$ cat src/rtl/q_learn_pkg.sv
// Shared Q-learning types and constants: Q16.16 values, maze state/action indices, LFSR step.
package q_learn_pkg;

    localparam int unsigned Q_W         = 32;
    localparam int unsigned Q_FRAC      = 16;
    localparam int unsigned NUM_STATES  = 37;
    localparam int unsigned NUM_ACTIONS = 4;
    localparam int unsigned STATE_W     = 6;
    localparam int unsigned ACT_W       = 3;
    localparam int unsigned IDX_W       = 2;
    localparam int unsigned LFSR_W      = 16;

    localparam logic [LFSR_W-1:0] LFSR_TAPS = 16'hB400;

    typedef logic signed [Q_W-1:0] q_t;
    typedef logic [STATE_W-1:0]    state_t;
    typedef logic [ACT_W-1:0]      action_t;

    typedef enum logic [1:0] {
        S_IDLE,
        S_SCAN,
        S_DRAIN,
        S_DECIDE
    } sel_state_e;

    // One step of the right-shifting Galois LFSR.
    function automatic logic [LFSR_W-1:0] lfsr_step(input logic [LFSR_W-1:0] v);
        return v[0] ? ((v >> 1) ^ LFSR_TAPS) : (v >> 1);
    endfunction

endpackage

$ cat src/rtl/lfsr16.sv
// Free-running 16-bit Galois LFSR; a zero seed is replaced by 1 so the sequence never locks up.
module lfsr16
    import q_learn_pkg::*;
(
    input  logic              clk,
    input  logic              rst,
    input  logic [LFSR_W-1:0] seed,
    output logic [LFSR_W-1:0] q
);

    logic [LFSR_W-1:0] seed_safe;

    assign seed_safe = (seed == '0) ? LFSR_W'(1) : seed;

    always_ff @(posedge clk) begin
        if (rst) begin
            q <= seed_safe;
        end else begin
            q <= lfsr_step(q);
        end
    end

endmodule

$ cat src/rtl/q_action_select.sv
// Scans the four Q-table entries of one maze state and returns max Q, greedy action
// and the epsilon-greedy chosen action.
module q_action_select
    import q_learn_pkg::*;
#(
    parameter logic [7:0]        EPSILON   = 8'd26,
    parameter logic [LFSR_W-1:0] LFSR_SEED = 16'hACE1
) (
    input  logic    clk,
    input  logic    rst,
    input  logic    start,
    input  state_t  state_in,
    input  logic    explore_en,
    output logic    rd_en,
    output state_t  rd_state,
    output action_t rd_action,
    input  q_t      rd_data,
    output logic    busy,
    output logic    out_valid,
    output q_t      max_q,
    output action_t best_action,
    output action_t chosen_action,
    output logic    explored,
    output logic    err
);

    localparam logic [IDX_W-1:0] LAST_IDX = IDX_W'(NUM_ACTIONS - 1);

    sel_state_e        state_q, state_d;
    logic [IDX_W-1:0]  idx_q, idx_d, ridx_q, run_best_q, run_best_d;
    state_t            st_q, st_d;
    logic              expl_q, expl_d, bad_q, bad_d;
    logic              rd_en_q, rd_en_d, rv_q;
    logic              busy_q, busy_d, out_valid_q, out_valid_d;
    q_t                run_max_q, run_max_d, max_q_q, max_q_d;
    action_t           best_q, best_d, chosen_q, chosen_d;
    logic              explored_q, explored_d, err_q, err_d;
    logic [LFSR_W-1:0] lfsr;
    logic              out_of_range;
    logic              unused_lfsr_hi;

    lfsr16 u_lfsr (
        .clk  (clk),
        .rst  (rst),
        .seed (LFSR_SEED),
        .q    (lfsr)
    );

    assign unused_lfsr_hi = ^lfsr[LFSR_W-1:10];
    assign out_of_range   = (state_in >= STATE_W'(NUM_STATES));

    always_ff @(posedge clk) begin
        if (rst) begin
            state_q <= S_IDLE;
        end else begin
            state_q <= state_d;
        end
    end

    always_comb begin
        state_d = state_q;
        case (state_q)
            S_IDLE:   if (start) state_d = out_of_range ? S_DECIDE : S_SCAN;
            S_SCAN:   if (idx_q == LAST_IDX) state_d = S_DRAIN;
            S_DRAIN:  state_d = S_DECIDE;
            S_DECIDE: state_d = S_IDLE;
            default:  state_d = S_IDLE;
        endcase
    end

    always_comb begin
        idx_d       = idx_q;
        st_d        = st_q;
        expl_d      = expl_q;
        bad_d       = bad_q;
        rd_en_d     = 1'b0;
        busy_d      = busy_q;
        run_max_d   = run_max_q;
        run_best_d  = run_best_q;
        out_valid_d = 1'b0;
        max_q_d     = max_q_q;
        best_d      = best_q;
        chosen_d    = chosen_q;
        explored_d  = explored_q;
        err_d       = err_q;
        case (state_q)
            S_IDLE: begin
                if (start) begin
                    st_d       = state_in;
                    expl_d     = explore_en;
                    bad_d      = out_of_range;
                    busy_d     = 1'b1;
                    run_max_d  = '0;
                    run_best_d = '0;
                    idx_d      = '0;
                    rd_en_d    = !out_of_range;
                end
            end
            S_SCAN: begin
                idx_d   = IDX_W'(idx_q + 1'b1);
                rd_en_d = (idx_q != LAST_IDX);
            end
            S_DECIDE: begin
                out_valid_d = 1'b1;
                busy_d      = 1'b0;
                err_d       = bad_q;
                if (bad_q) begin
                    max_q_d    = '0;
                    best_d     = '0;
                    chosen_d   = '0;
                    explored_d = 1'b0;
                end else begin
                    max_q_d = run_max_q;
                    best_d  = action_t'(run_best_q);
                    if (expl_q && (lfsr[7:0] < EPSILON)) begin
                        chosen_d   = action_t'(lfsr[9:8]);
                        explored_d = 1'b1;
                    end else begin
                        chosen_d   = action_t'(run_best_q);
                        explored_d = 1'b0;
                    end
                end
            end
            default: ;
        endcase
        // Returning read data: first entry seeds the max, later ones must strictly beat it.
        if (rv_q && ((ridx_q == '0) || ($signed(rd_data) > $signed(run_max_q)))) begin
            run_max_d  = rd_data;
            run_best_d = ridx_q;
        end
    end

    always_ff @(posedge clk) begin
        if (rst) begin
            idx_q       <= '0;
            ridx_q      <= '0;
            st_q        <= '0;
            expl_q      <= 1'b0;
            bad_q       <= 1'b0;
            rd_en_q     <= 1'b0;
            rv_q        <= 1'b0;
            busy_q      <= 1'b0;
            run_max_q   <= '0;
            run_best_q  <= '0;
            out_valid_q <= 1'b0;
            max_q_q     <= '0;
            best_q      <= '0;
            chosen_q    <= '0;
            explored_q  <= 1'b0;
            err_q       <= 1'b0;
        end else begin
            idx_q       <= idx_d;
            ridx_q      <= idx_q;
            st_q        <= st_d;
            expl_q      <= expl_d;
            bad_q       <= bad_d;
            rd_en_q     <= rd_en_d;
            rv_q        <= rd_en_q;
            busy_q      <= busy_d;
            run_max_q   <= run_max_d;
            run_best_q  <= run_best_d;
            out_valid_q <= out_valid_d;
            max_q_q     <= max_q_d;
            best_q      <= best_d;
            chosen_q    <= chosen_d;
            explored_q  <= explored_d;
            err_q       <= err_d;
        end
    end

    assign rd_en         = rd_en_q;
    assign rd_state      = st_q;
    assign rd_action     = action_t'(idx_q);
    assign busy          = busy_q;
    assign out_valid     = out_valid_q;
    assign max_q         = max_q_q;
    assign best_action   = best_q;
    assign chosen_action = chosen_q;
    assign explored      = explored_q;
    assign err           = err_q;

endmodule
$ cat config.mk
export PLATFORM = ihp-sg13g2
export DESIGN_NAME = q_action_select
export DESIGN_NICKNAME = d
export VERILOG_FILES = /design/src/rtl/q_learn_pkg.sv /design/src/rtl/lfsr16.sv /design/src/rtl/q_action_select.sv
export SDC_FILE = /design/constraint.sdc
export NUM_CORES = 1
export LEC_CHECK = 0
export BUFFER_PORTS_ARGS = -buffer_cell sg13g2_buf_2
export CORE_ASPECT_RATIO = 0.75
export CORE_MARGIN = 30
export CORE_UTILIZATION = 60
export CTS_BUF_LIST = sg13g2_buf_16
export DETAILED_ROUTE_END_ITERATION = 8
export PLACE_DENSITY = 0.86
export SYNTH_ARGS = -nofsm -noshare
export SYNTH_HDL_FRONTEND = slang
export SYNTH_SLANG_ARGS = --single-unit
$ cat constraint.sdc
create_clock -name clk -period 4.2 [get_ports clk]
set_clock_uncertainty 0.05 [all_clocks]
set_input_delay 0.42 -clock clk [delete_from_list [all_inputs] [get_ports clk]]
set_output_delay 0.42 -clock clk [all_outputs]
set_load 0.02 [all_outputs]
== Word level (Yosys, flattened, before mapping) ==
Index checks and enable logic that the tools add are counted.
Word-level totals
  bits in registers: 108
  output and inout port bits: 52
  input bits: 42
Operators by class
  mux-type cells: 23
  order comparisons: 3
  bitwise operators: 1
  reductions and logical operators: 15
  $add $sub $neg: 1
  equal/unequal tests: 7
Operator list (count)
  $mux W32: 4
  $gt A32 B32 Y1: 1
  $mux W2: 9
  $mux W16: 1
  $reduce_and A2 Y1: 5
  $lt A8 B5 Y1 const B: 1
  $pmux W2 S4: 1
  $reduce_bool A2 Y1: 4
  $eq A2 B2 Y1 const B: 3
  $ge A6 B6 Y1 const B: 1
  $ne A2 B2 Y1 const B: 3
  $mux W1: 5
  $logic_not A2 Y1: 2
  $not A3 Y4: 1
  $pmux W1 S2: 2
  $pmux W2 S2: 1
  $add A2 B1 Y2 const B: 1
  $eq A2 B1 Y1 const B: 1
  $logic_and A1 B1 Y1: 2
  $logic_not A1 Y1: 1
  $logic_or A1 B1 Y1: 1

== Longest topological paths before layout ==
Gate-level depths: netlist of run 1.
  depth in word-level cells: 5
  mapped depth: 11

== By module ==
Synthesis of run 1 repeated with hierarchy kept, for this count alone.
Second synthesis, totals
  cell total of the unflattened synthesis: 556
  area, all modules: 9857.9 um^2
By module, submodules not included
  q_action_select: seq. area each 4409.0 um^2, area each 8615.1 um^2, times used 1, cells each 508
  lfsr16: seq. area each 783.8 um^2, area each 1242.9 um^2, times used 1, cells each 48

== Least setup slack after synthesis of run 1 ==
OpenSTA, ideal clock, no wires.
  path kind: input -> register
  start point: in rd_data[25]
  end point: reg run_max_q[0]
  stages: 11
  data arrival time: 1698 ps
  slack: 2335 ps
  required time: 4034 ps
  setup time: 116 ps
  path through: xor2_1 -> nor4_2 -> and4_2 -> and3_1 -> a221oi_1 -> a221oi_1 -> buf_4 -> a21o_2 -> buf_8 -> buf_16 -> a21o_1
On the way
  longest elaborated chain between the ends: 5
  elaborated cells on any way between the ends: 7
RTL lines
  from (decl): RTL line q_action_select.sv:17  | input q_t rd_data,
  $gt A32 B32 Y1 (*): RTL line q_action_select.sv:127  | if (rv_q && ((ridx_q == '0) || ($signed(rd_data) > $signed(run_max_q)))) begin
  $logic_or A1 B1 Y1 (*): RTL line q_action_select.sv:127
  $logic_and A1 B1 Y1 (*): RTL line q_action_select.sv:127
  $reduce_bool A2 Y1 (no source line)
  $reduce_and A2 Y1 (no source line)
  to (signal assigned): RTL line q_action_select.sv:160  | run_max_q <= run_max_d;
  to (decl): RTL line q_action_select.sv:35  | q_t run_max_q, run_max_d, max_q_q, max_q_d;
Every way passes the cells marked *; elsewhere a longest branch is shown, timed or not.
A chain may end at the register's enable or synchronous reset.

== Worst setup path in the final report of run 1 ==
  start point: in rd_data[25]
  end point: reg run_max_q[7]
The elaborated chain is that of the path after synthesis.

==> impl_metrics.ini, run 1 <==
[run_status]
status = complete, but fails checks
violations = max-fanout violations

[sta]
report.final.slew_viol_count = 0
slew_headroom_pct = 79.7
rsz0062_at_grt = false
max_freq_mhz = 450
period_minus_slack_ns = 2.22
drv_fanout = 1
setup_viol = 0
fin_crit_sh_pct = 52.9
finalHoldViolations = 0
setup-tns-final_ns = 0
worstMarginPinSlew_ns = 0.510
worst_slack_ns = 1.98

[power_and_ir_drop]
power_frac_seq_pct = 58.1
power.share.combinational_pct = 6.1
power.switching_mw = 0.397
leakage_nw = 299
peakVddDrop_uv = 2450
internal_power_mw = 2.05
p_sw_share_pct = 16.2
pwr-share-clk_pct = 35.8
p_per_area_mw_per_mm2 = 210

[cts]
path_clk_slew_ns = 0.02
cts_tree = built
insertion_delay_ns = 0.21
cts_resized = 0
cts_root_buf = buf_16
htreeDepth = 4
cts_hold_buf = 0
cts.path.max_buffers = 2
numCtsBuffers = 17
postCtsSetupRepairBufs = 0
clock-sinks = 106

[route]
wl_per_cell_um = 25.6
drc = 0
drt-initial-drc-count = 204
num_vias = 4341
drtPass1Iterations = 4
drt-vias-per-instance = 5.65
drt_wl_total_um = 19700
postRouteAntennaNets = 0

[min_path]
whs_endpoint = u_lfsr.q[9]$_SDFF_PP0_
min_from = u_lfsr.q[10]$_SDFF_PP1_
hold_path_depth = 1
hp-class = reg2reg

[floorplanning]
io_pins = 94
core_area_mm2 = 0.0152
start_util_pct = 61.6
dieArea_mm2 = 0.0344
rows = 28
die_x_um = 204
nWellTaps = 0
die_y_um = 168

[worst_setup_path]
crit_type = in2reg
crit_path_top_delay_cell = and4_2
crit_top_cell = buf_1
max_stage_delay_ns = 0.24
crit_required_ns = 4.25
arrival_ns = 2.27
end_kind = flop
cp_max_fo = 8
r2r-start = run_max_q[25]$_SDFFE_PP0P_
crit_chain = buf_2 -> xor2_1 -> nor4_2 -> and4_2 -> and3_1 -> a221oi_1 -> a221oi_1 -> a21o_2 -> buf_1 -> buf_1 -> buf_1 -> a21o_1
rrSetupSlack_ns = 2.03
startpoint_type = input pin
r2r-end = run_max_q[7]$_SDFFE_PP0P_
worst-r2r-cell-count = 11

[global_route]
gr-usage-metal3_pct = 11.6
antenna_found_initial = 0
metal4_usage_pct = 0.204
top_usage_layer = Metal2
first_global_vias = 4413
overflow = 0
gr-usage-all-layers_pct = 7.68
metal2_usage_pct = 19.9
grt_max_degree = 17
grt_pass1_wl_um = 30300

[synthesis]
netlist_top_cells_count = dfrbpq_1 (106), inv_1 (82), a22oi_1 (42), nor3_1 (40), a21o_1 (37)
ys_seq_area_share_pct = 55.3
syn_inst = 548
ys_types = 36
synth_top_area_share_pct = 55.3
synth-warning-count = 1
synthFlopType = dfrbpq_1
yosysMostFrequentCell = dfrbpq_1
synth.area.top_cells = dfrbpq_1 (55%), a21o_1 (5.0%), a22oi_1 (4.9%)
synth_area_mm2 = 0.00939
avgSynthCellArea_um2 = 17.1
ys_ff_latch = 106
synth_top_area_cell = dfrbpq_1

[cells_and_area]
syn2layout_area_growth_pct = 24.0
final_util_pct = 76.4
final_cells = 768
finalNetCount = 806
antenna_cells = 0
drive_gt1_share_pct = 14.5

[placement]
gp_congestion = 0.526
pre_cts_ws_ns = 1.79
dpl.hpwl_um = 15500
portBuffers = 90
place_inst = 745

[run]
cap_viol_max_count = 0
[per-layer routing]
| metal | up-vias | wire (um) |
|---|---|---|
| Metal3 | 129 | 8200 |
| Metal5 | - | 0 |
| Metal1 | 2241 | - |
| Metal4 | 0 | 764 |
| Metal2 | 1971 | 10700 |
[critical path: cells and delay by family]
family / cells / cell delay [ns]
compound gates: 4 / 0.65
buf+inv: 4 / 0.54
simple gates: 3 / 0.54
xor+xnor: 1 / 0.12
[final cells by class]
cell class | count | area, um2
Tie cell | 109 | 791
Clock inverter | 6 | 32.7
Clock buffer | 17 | 771
Sequential cell | 106 | 5190
Inverter | 82 | 446
Timing Repair Buffer | 122 | 1050
Fill cell | 641 | 3600
Multi-Input combinational cell | 326 | 3360
[power by group through the flow]
stage / clock network [mW] / logic (mW) / registers (mW)
6_report: 0.876 / 0.149 / 1.42
2_1_floorplan: 0 / 0.0983 / 1.43
3_5_place_dp: 0 / 0.143 / 1.43
5_1_grt: 0.919 / 0.164 / 1.43
4_1_cts: 0.886 / 0.146 / 1.42
3_3_place_gp: 0 / 0.135 / 1.43
[sequential cells by signal, indices dropped and copies added (netlist names)]
name,cells
explored,1
max_q,32
u_lfsr.q,16
run_max_q,32
run_best_q,2
state_q,2
rv_q,1
rd_state,6
idx_q,2
expl_q,1
bad_q,1
err,1
best_action,2
out_valid,1
busy,1
rd_en,1
ridx_q,2
chosen_action,2
[through the flow]
step           hold slack (ns)  power [mW]  cell area [um2]
2_1_floorplan            0.196        1.53            10200
3_3_place_gp             0.199        1.57            10800
3_5_place_dp             0.207        1.58            10800
4_1_cts                  0.211        2.45            11600
5_1_grt                  0.217        2.51            11600
6_report                 0.209        2.45            11600
[cell families (layout without fill, tap and decap cells)]
group,Yosys count,in the layout,share of synthesized area [%]
and+or+nand+nor,181,181,17.5
AOI/OAI and AO/OA,119,119,14.2
buffers and inverters,114,227,8.76
DFF,106,106,55.3
xor gates and xnor gates,25,25,3.87
other,2,109,0.155
muxes,1,1,0.193
[worst max path at each step]
stage	start	endpoint	cells past startpoint
final	rd_data[25]	run_max_q[7]$_SDFFE_PP0P_	12
after global routing	rd_data[25]	run_max_q[7]$_SDFFE_PP0P_	12
after CTS	rd_data[25]	run_max_q[7]$_SDFFE_PP0P_	12
after detailed placement	rd_data[25]	run_max_q[7]$_SDFFE_PP0P_	12
after global placement	rd_data[25]	run_max_q[7]$_SDFFE_PP0P_	12
after floorplan	rd_data[25]	run_max_q[0]$_SDFFE_PP0P_	11
[cells in the final DEF, fill, tap and decap left out, types with 7 or more instances in the layout]
cell type | synthesis | final
dfrbpq_1 | 106 | 106
tiehi | 1 | 106
buf_2 | 3 | 90
inv_1 | 82 | 88
a22oi_1 | 42 | 42
nor3_1 | 40 | 40
a21o_1 | 37 | 37
nor2b_1 | 32 | 32
buf_1 | 24 | 32
nand2_1 | 31 | 31
nand2b_1 | 20 | 20
nor2_1 | 20 | 20
a21oi_1 | 19 | 19
xor2_1 | 18 | 18
buf_16 | 3 | 17
o21ai_1 | 12 | 12
a221oi_1 | 8 | 8
xnor2_1 | 7 | 7
No activity file was read; power rests on OpenSTA's default activity.
==> run 2: changes to the inputs <==
Settings changed: CORE_UTILIZATION 60 to 51, PLACE_DENSITY 0.86 to 0.77.
Clock period 4.2 ns to 1.8 ns, I/O delays scaled along.
==> impl_metrics.ini, run 2 (same netlist as run 1, synthesis figures left out) <==
[run_status]
status = complete, but fails checks
violations = max-fanout violations

[power_and_ir_drop]
peakVddDrop_uv = 14700
p_per_area_mw_per_mm2 = 476
leakage_nw = 462

[cts]
cts.path.max_buffers = 2
cts_hold_buf = 0
htreeDepth = 4
path_clk_slew_ns = 0.03
cts_tree = built
clock-sinks = 106
cts_root_buf = buf_16
numCtsBuffers = 17
insertion_delay_ns = 0.22

[floorplanning]
start_util_pct = 51.4
die_y_um = 177
rows = 31
nWellTaps = 0
core_area_mm2 = 0.0183
dieArea_mm2 = 0.0385
io_pins = 94
die_x_um = 217

[sta]
worstMarginPinSlew_ns = 0.335
setup_viol = 0
finalHoldViolations = 0
worst_slack_ns = 0.0326
period_minus_slack_ns = 1.77
slew_headroom_pct = 86.6
report.final.slew_viol_count = 0
fin_crit_sh_pct = 98.2
max_freq_mhz = 566
rsz0062_at_grt = true
whs_ns = 0.0983
drv_fanout = 1

[cells_and_area]
fill_cells = 909
final_cells = 802
final_cell_mix = tiehi (106), dfrbpq_1 (101), buf_2 (98)
final_util_pct = 66.0
mostFrequentLayoutCell = tiehi
antenna_cells = 0
drive_gt1_share_pct = 17.1
postLayoutCellArea_mm2 = 0.0121
finalNetCount = 840
syn2layout_area_growth_pct = 28.5

[worst_setup_path]
end_kind = flop
r2r-start = run_max_q[25]$_SDFFE_PP0P_
worst-r2r-cell-count = 10
crit_type = reg2reg
arrival_ns = 1.82
startpoint_type = flop
crit_required_ns = 1.86
startpoint = run_max_q[25]$_SDFFE_PP0P_
cp_max_fo = 7

[route]
drc = 0
drt-initial-drc-count = 193
drtPass1Iterations = 4
wl_per_cell_um = 23.8
drt-vias-per-instance = 5.37
drt_wl_total_um = 19100
postRouteAntennaNets = 0
num_vias = 4309

[placement]
gp_congestion = 0.537
dpl.hpwl_um = 15500
place_inst = 771
pre_cts_ws_ns = -0.0582
placed_area_mm2 = 0.0111
portBuffers = 90

[global_route]
gr-usage-all-layers_pct = 6.53
first_global_vias = 4468
grt_max_degree = 17
grt_pass1_wl_um = 28800
overflow = 0
antenna_found_initial = 0

[min_path]
min_from = explore_en
hp-class = in2reg
hold_path_depth = 3

[run]
cap_viol_max_count = 0
## run 2: changes by cell type in the layout (fill, tap and decap cells not counted), moves of 5 or more
cell      before  now
dfrbpq_2       0    5
buf_8          0    6
buf_2         90   98
buf_1         32   50
dfrbpq_1     106  101
## run 2: metrics by stage
step                power [mW]  setup TNS [ns]
floorplan                 3.57               0
global placement          3.68               0
detailed placement        3.69           -1.31
CTS                       5.75               0
global route              5.89          -0.381
finish                    5.74               0
## run 2: metal layers
metal	share of wire (%)	routed length (um)	GRT usage [%]	vias to the layer above
Metal5	0	0	0	-
Metal4	3.4	654	0	0
Metal3	42	8040	9.89	98
Metal2	54	10400	17.1	1902
Metal1	-	-	-	2309
## run 2: critical path: stages, from the launching register on
cell and delay [ns]:
dfrbpq_2 0.18, xor2_1 0.11, nor4_2 0.15, and4_2 0.22
and4_1 0.17, a221oi_1 0.04, a221oi_1 0.15, buf_2 0.13
a21o_2 0.18, buf_4 0.15, a21o_1 0.11
## run 2: worst paths after layout
| path | endpoint | slack (ns) |
|---|---|---|
| worst max-delay path | run_max_q[19]$_SDFFE_PP0P_ | 0.03 |
| worst max register to register | run_max_q[19]$_SDFFE_PP0P_ | 0.03 |
| worst min-delay path | expl_q$_SDFFE_PP0P_ | 0.1 |
| worst min register to register | u_lfsr.q[14]$_SDFF_PP0_ | 0.22 |
## run 2: power by group
part,total (mW),switching (mW),internal [mW]
registers,3.32,0.0365,3.28
clock network,2.04,0.673,1.37
logic,0.377,0.217,0.160
## run 2: what timing repair did
action                                  CTS  global route
pin swaps                                 1            12
setup buffers                             1             7
resized for setup                         1            18
endpoints found under the setup margin   30            31
## run 2: layout make-up
class / instances / area (um2) / share of cell area, %
flip-flops and latches: 106 / 5200 / 43.1
multi-input cells: 326 / 3400 / 28.2
repair buffers: 156 / 1420 / 11.8
tie cells: 109 / 791 / 6.56
clock buffers: 17 / 771 / 6.39
inverters: 82 / 446 / 3.70
clock inverters: 6 / 32.7 / 0.271
==> run 3: changes to the inputs <==
Settings changed: HOLD_SLACK_MARGIN set to 0.12.
==> impl_metrics.ini, run 3 (same netlist as run 1, synthesis figures left out) <==
[run_status]
status = complete, but fails checks
violations = max-fanout violations, negative setup slack

[cells_and_area]
antenna_cells = 0
postLayoutCellArea_mm2 = 0.0125
final_util_pct = 68.6
mostFrequentLayoutCell = tiehi
finalNetCount = 868
drive_gt1_share_pct = 16.7
syn2layout_area_growth_pct = 33.6
final_cell_mix = tiehi (106), dfrbpq_1 (101), buf_2 (99)
fill_cells = 859

[sta]
setup-tns-final_ns = -0.0267
period_minus_slack_ns = 1.82
max_freq_mhz = 550
setup_viol = 5
drv_fanout = 1
worst_slack_ns = -0.0175
report.final.slew_viol_count = 0
rsz0062_at_grt = true
fin_crit_sh_pct = 101
slew_headroom_pct = 86.1
finalHoldViolations = 0
worstMarginPinSlew_ns = 0.347

[route]
drtPass1Iterations = 5
drc = 0
postRouteAntennaNets = 0
wl_per_cell_um = 24.1
drt-initial-drc-count = 243
drt-vias-per-instance = 5.36
num_vias = 4452
drt_wl_total_um = 20000

[placement]
dpl.hpwl_um = 15500
portBuffers = 90
gp_congestion = 0.537
placed_area_mm2 = 0.0111

[worst_setup_path]
crit_buf_inv = 4
end_kind = flop
crit_path_top_delay_cell = dlygate4sd3_1
arrival_ns = 1.87
max_stage_delay_ns = 0.35
crit_type = in2reg
critPathTopFamily = buffers and inverters
cp_max_fo = 7
startpoint_type = input pin
crit_required_ns = 1.86
crit_chain = dlygate4sd3_1 -> buf_2 -> nand2b_1 -> and4_2 -> and4_1 -> a221oi_1 -> a221oi_1 -> buf_2 -> a21o_2 -> buf_4 -> a21o_1

[global_route]
gr-usage-all-layers_pct = 6.79
grt_pass1_wl_um = 30000
first_global_vias = 4612
overflow = 0
antenna_found_initial = 0
grt_max_degree = 17

[floorplanning]
dieArea_mm2 = 0.0385
nWellTaps = 0
rows = 31
die_y_um = 177
die_x_um = 217
core_area_mm2 = 0.0183
io_pins = 94
start_util_pct = 51.4

[power_and_ir_drop]
leakage_nw = 444
p_per_area_mw_per_mm2 = 461
peakVddDrop_uv = 14700
finalPower_mw = 5.78

[cts]
cts_tree = built
clock-sinks = 106
path_clk_slew_ns = 0.03
cts_root_buf = buf_16
numCtsBuffers = 17
cts.path.max_buffers = 2
htreeDepth = 4
insertion_delay_ns = 0.23

[run]
cap_viol_max_count = 0

[min_path]
hp-class = in2reg
[run 3: cell types whose count changed in the layout (fill, tap and decap cells not counted), sizes merged]
cell,before,now
buf,173,171
dlygate4sd3,0,30
[run 3: path summary, 6_finish.rpt]
kind                                                  from                          to  slack, ns  cells past startpoint
worst max-delay path                           rd_data[23]  run_max_q[19]$_SDFFE_PP0P_      -0.02                     11
worst min-delay path                           rd_data[26]  run_max_q[26]$_SDFFE_PP0P_       0.14                      2
worst max register to register  run_max_q[25]$_SDFFE_PP0P_  run_max_q[19]$_SDFFE_PP0P_          0                     10
worst min register to register     u_lfsr.q[15]$_SDFF_PP1_     u_lfsr.q[14]$_SDFF_PP0_       0.22                      1
[run 3: cell type report]
class                           count  area, um2  share of cell area [%]
Sequential cell                   106       5200                    41.5
Multi-Input combinational cell    326       3420                    27.2
Timing Repair Buffer              184       1880                    15.0
Tie cell                          109        791                    6.31
Clock buffer                       17        771                    6.15
Inverter                           82        446                    3.56
Clock inverter                      6       32.7                   0.260
[run 3: layer usage]
| layer | GRT usage, % | up-vias | routed length, um |
|---|---|---|---|
| Metal5 | 0 | - | 0 |
| Metal1 | - | 2364 | - |
| Metal4 | 0 | 0 | 767 |
| Metal3 | 10.1 | 111 | 8180 |
| Metal2 | 18.1 | 1977 | 11100 |
[run 3: what timing repair did]
action                                  CTS  global route
endpoints found under the setup margin   30            31
pin swaps                                 1            13
hold buffers                             29             1
gates resized for setup                   1            19
setup buffers                             1             5
gates cloned                              0             0
endpoints found under the hold margin    29             1
[run 3: power by group]
part | internal, mW | total (mW) | switching, mW
registers | 3.28 | 3.32 | 0.0367
logic | 0.193 | 0.420 | 0.227
clock network | 1.37 | 2.05 | 0.675
[run 3: through the flow]
stage	setup WS, ns	hold slack (ns)	std cells
final	-0.0175	0.145	830
after global routing	-0.0737	0.142	830
after CTS	0.0135	0.125	824
after detailed placement	-0.0582	0.212	771
after global placement	0.0189	0.200	771
after floorplan	0.145	0.196	655
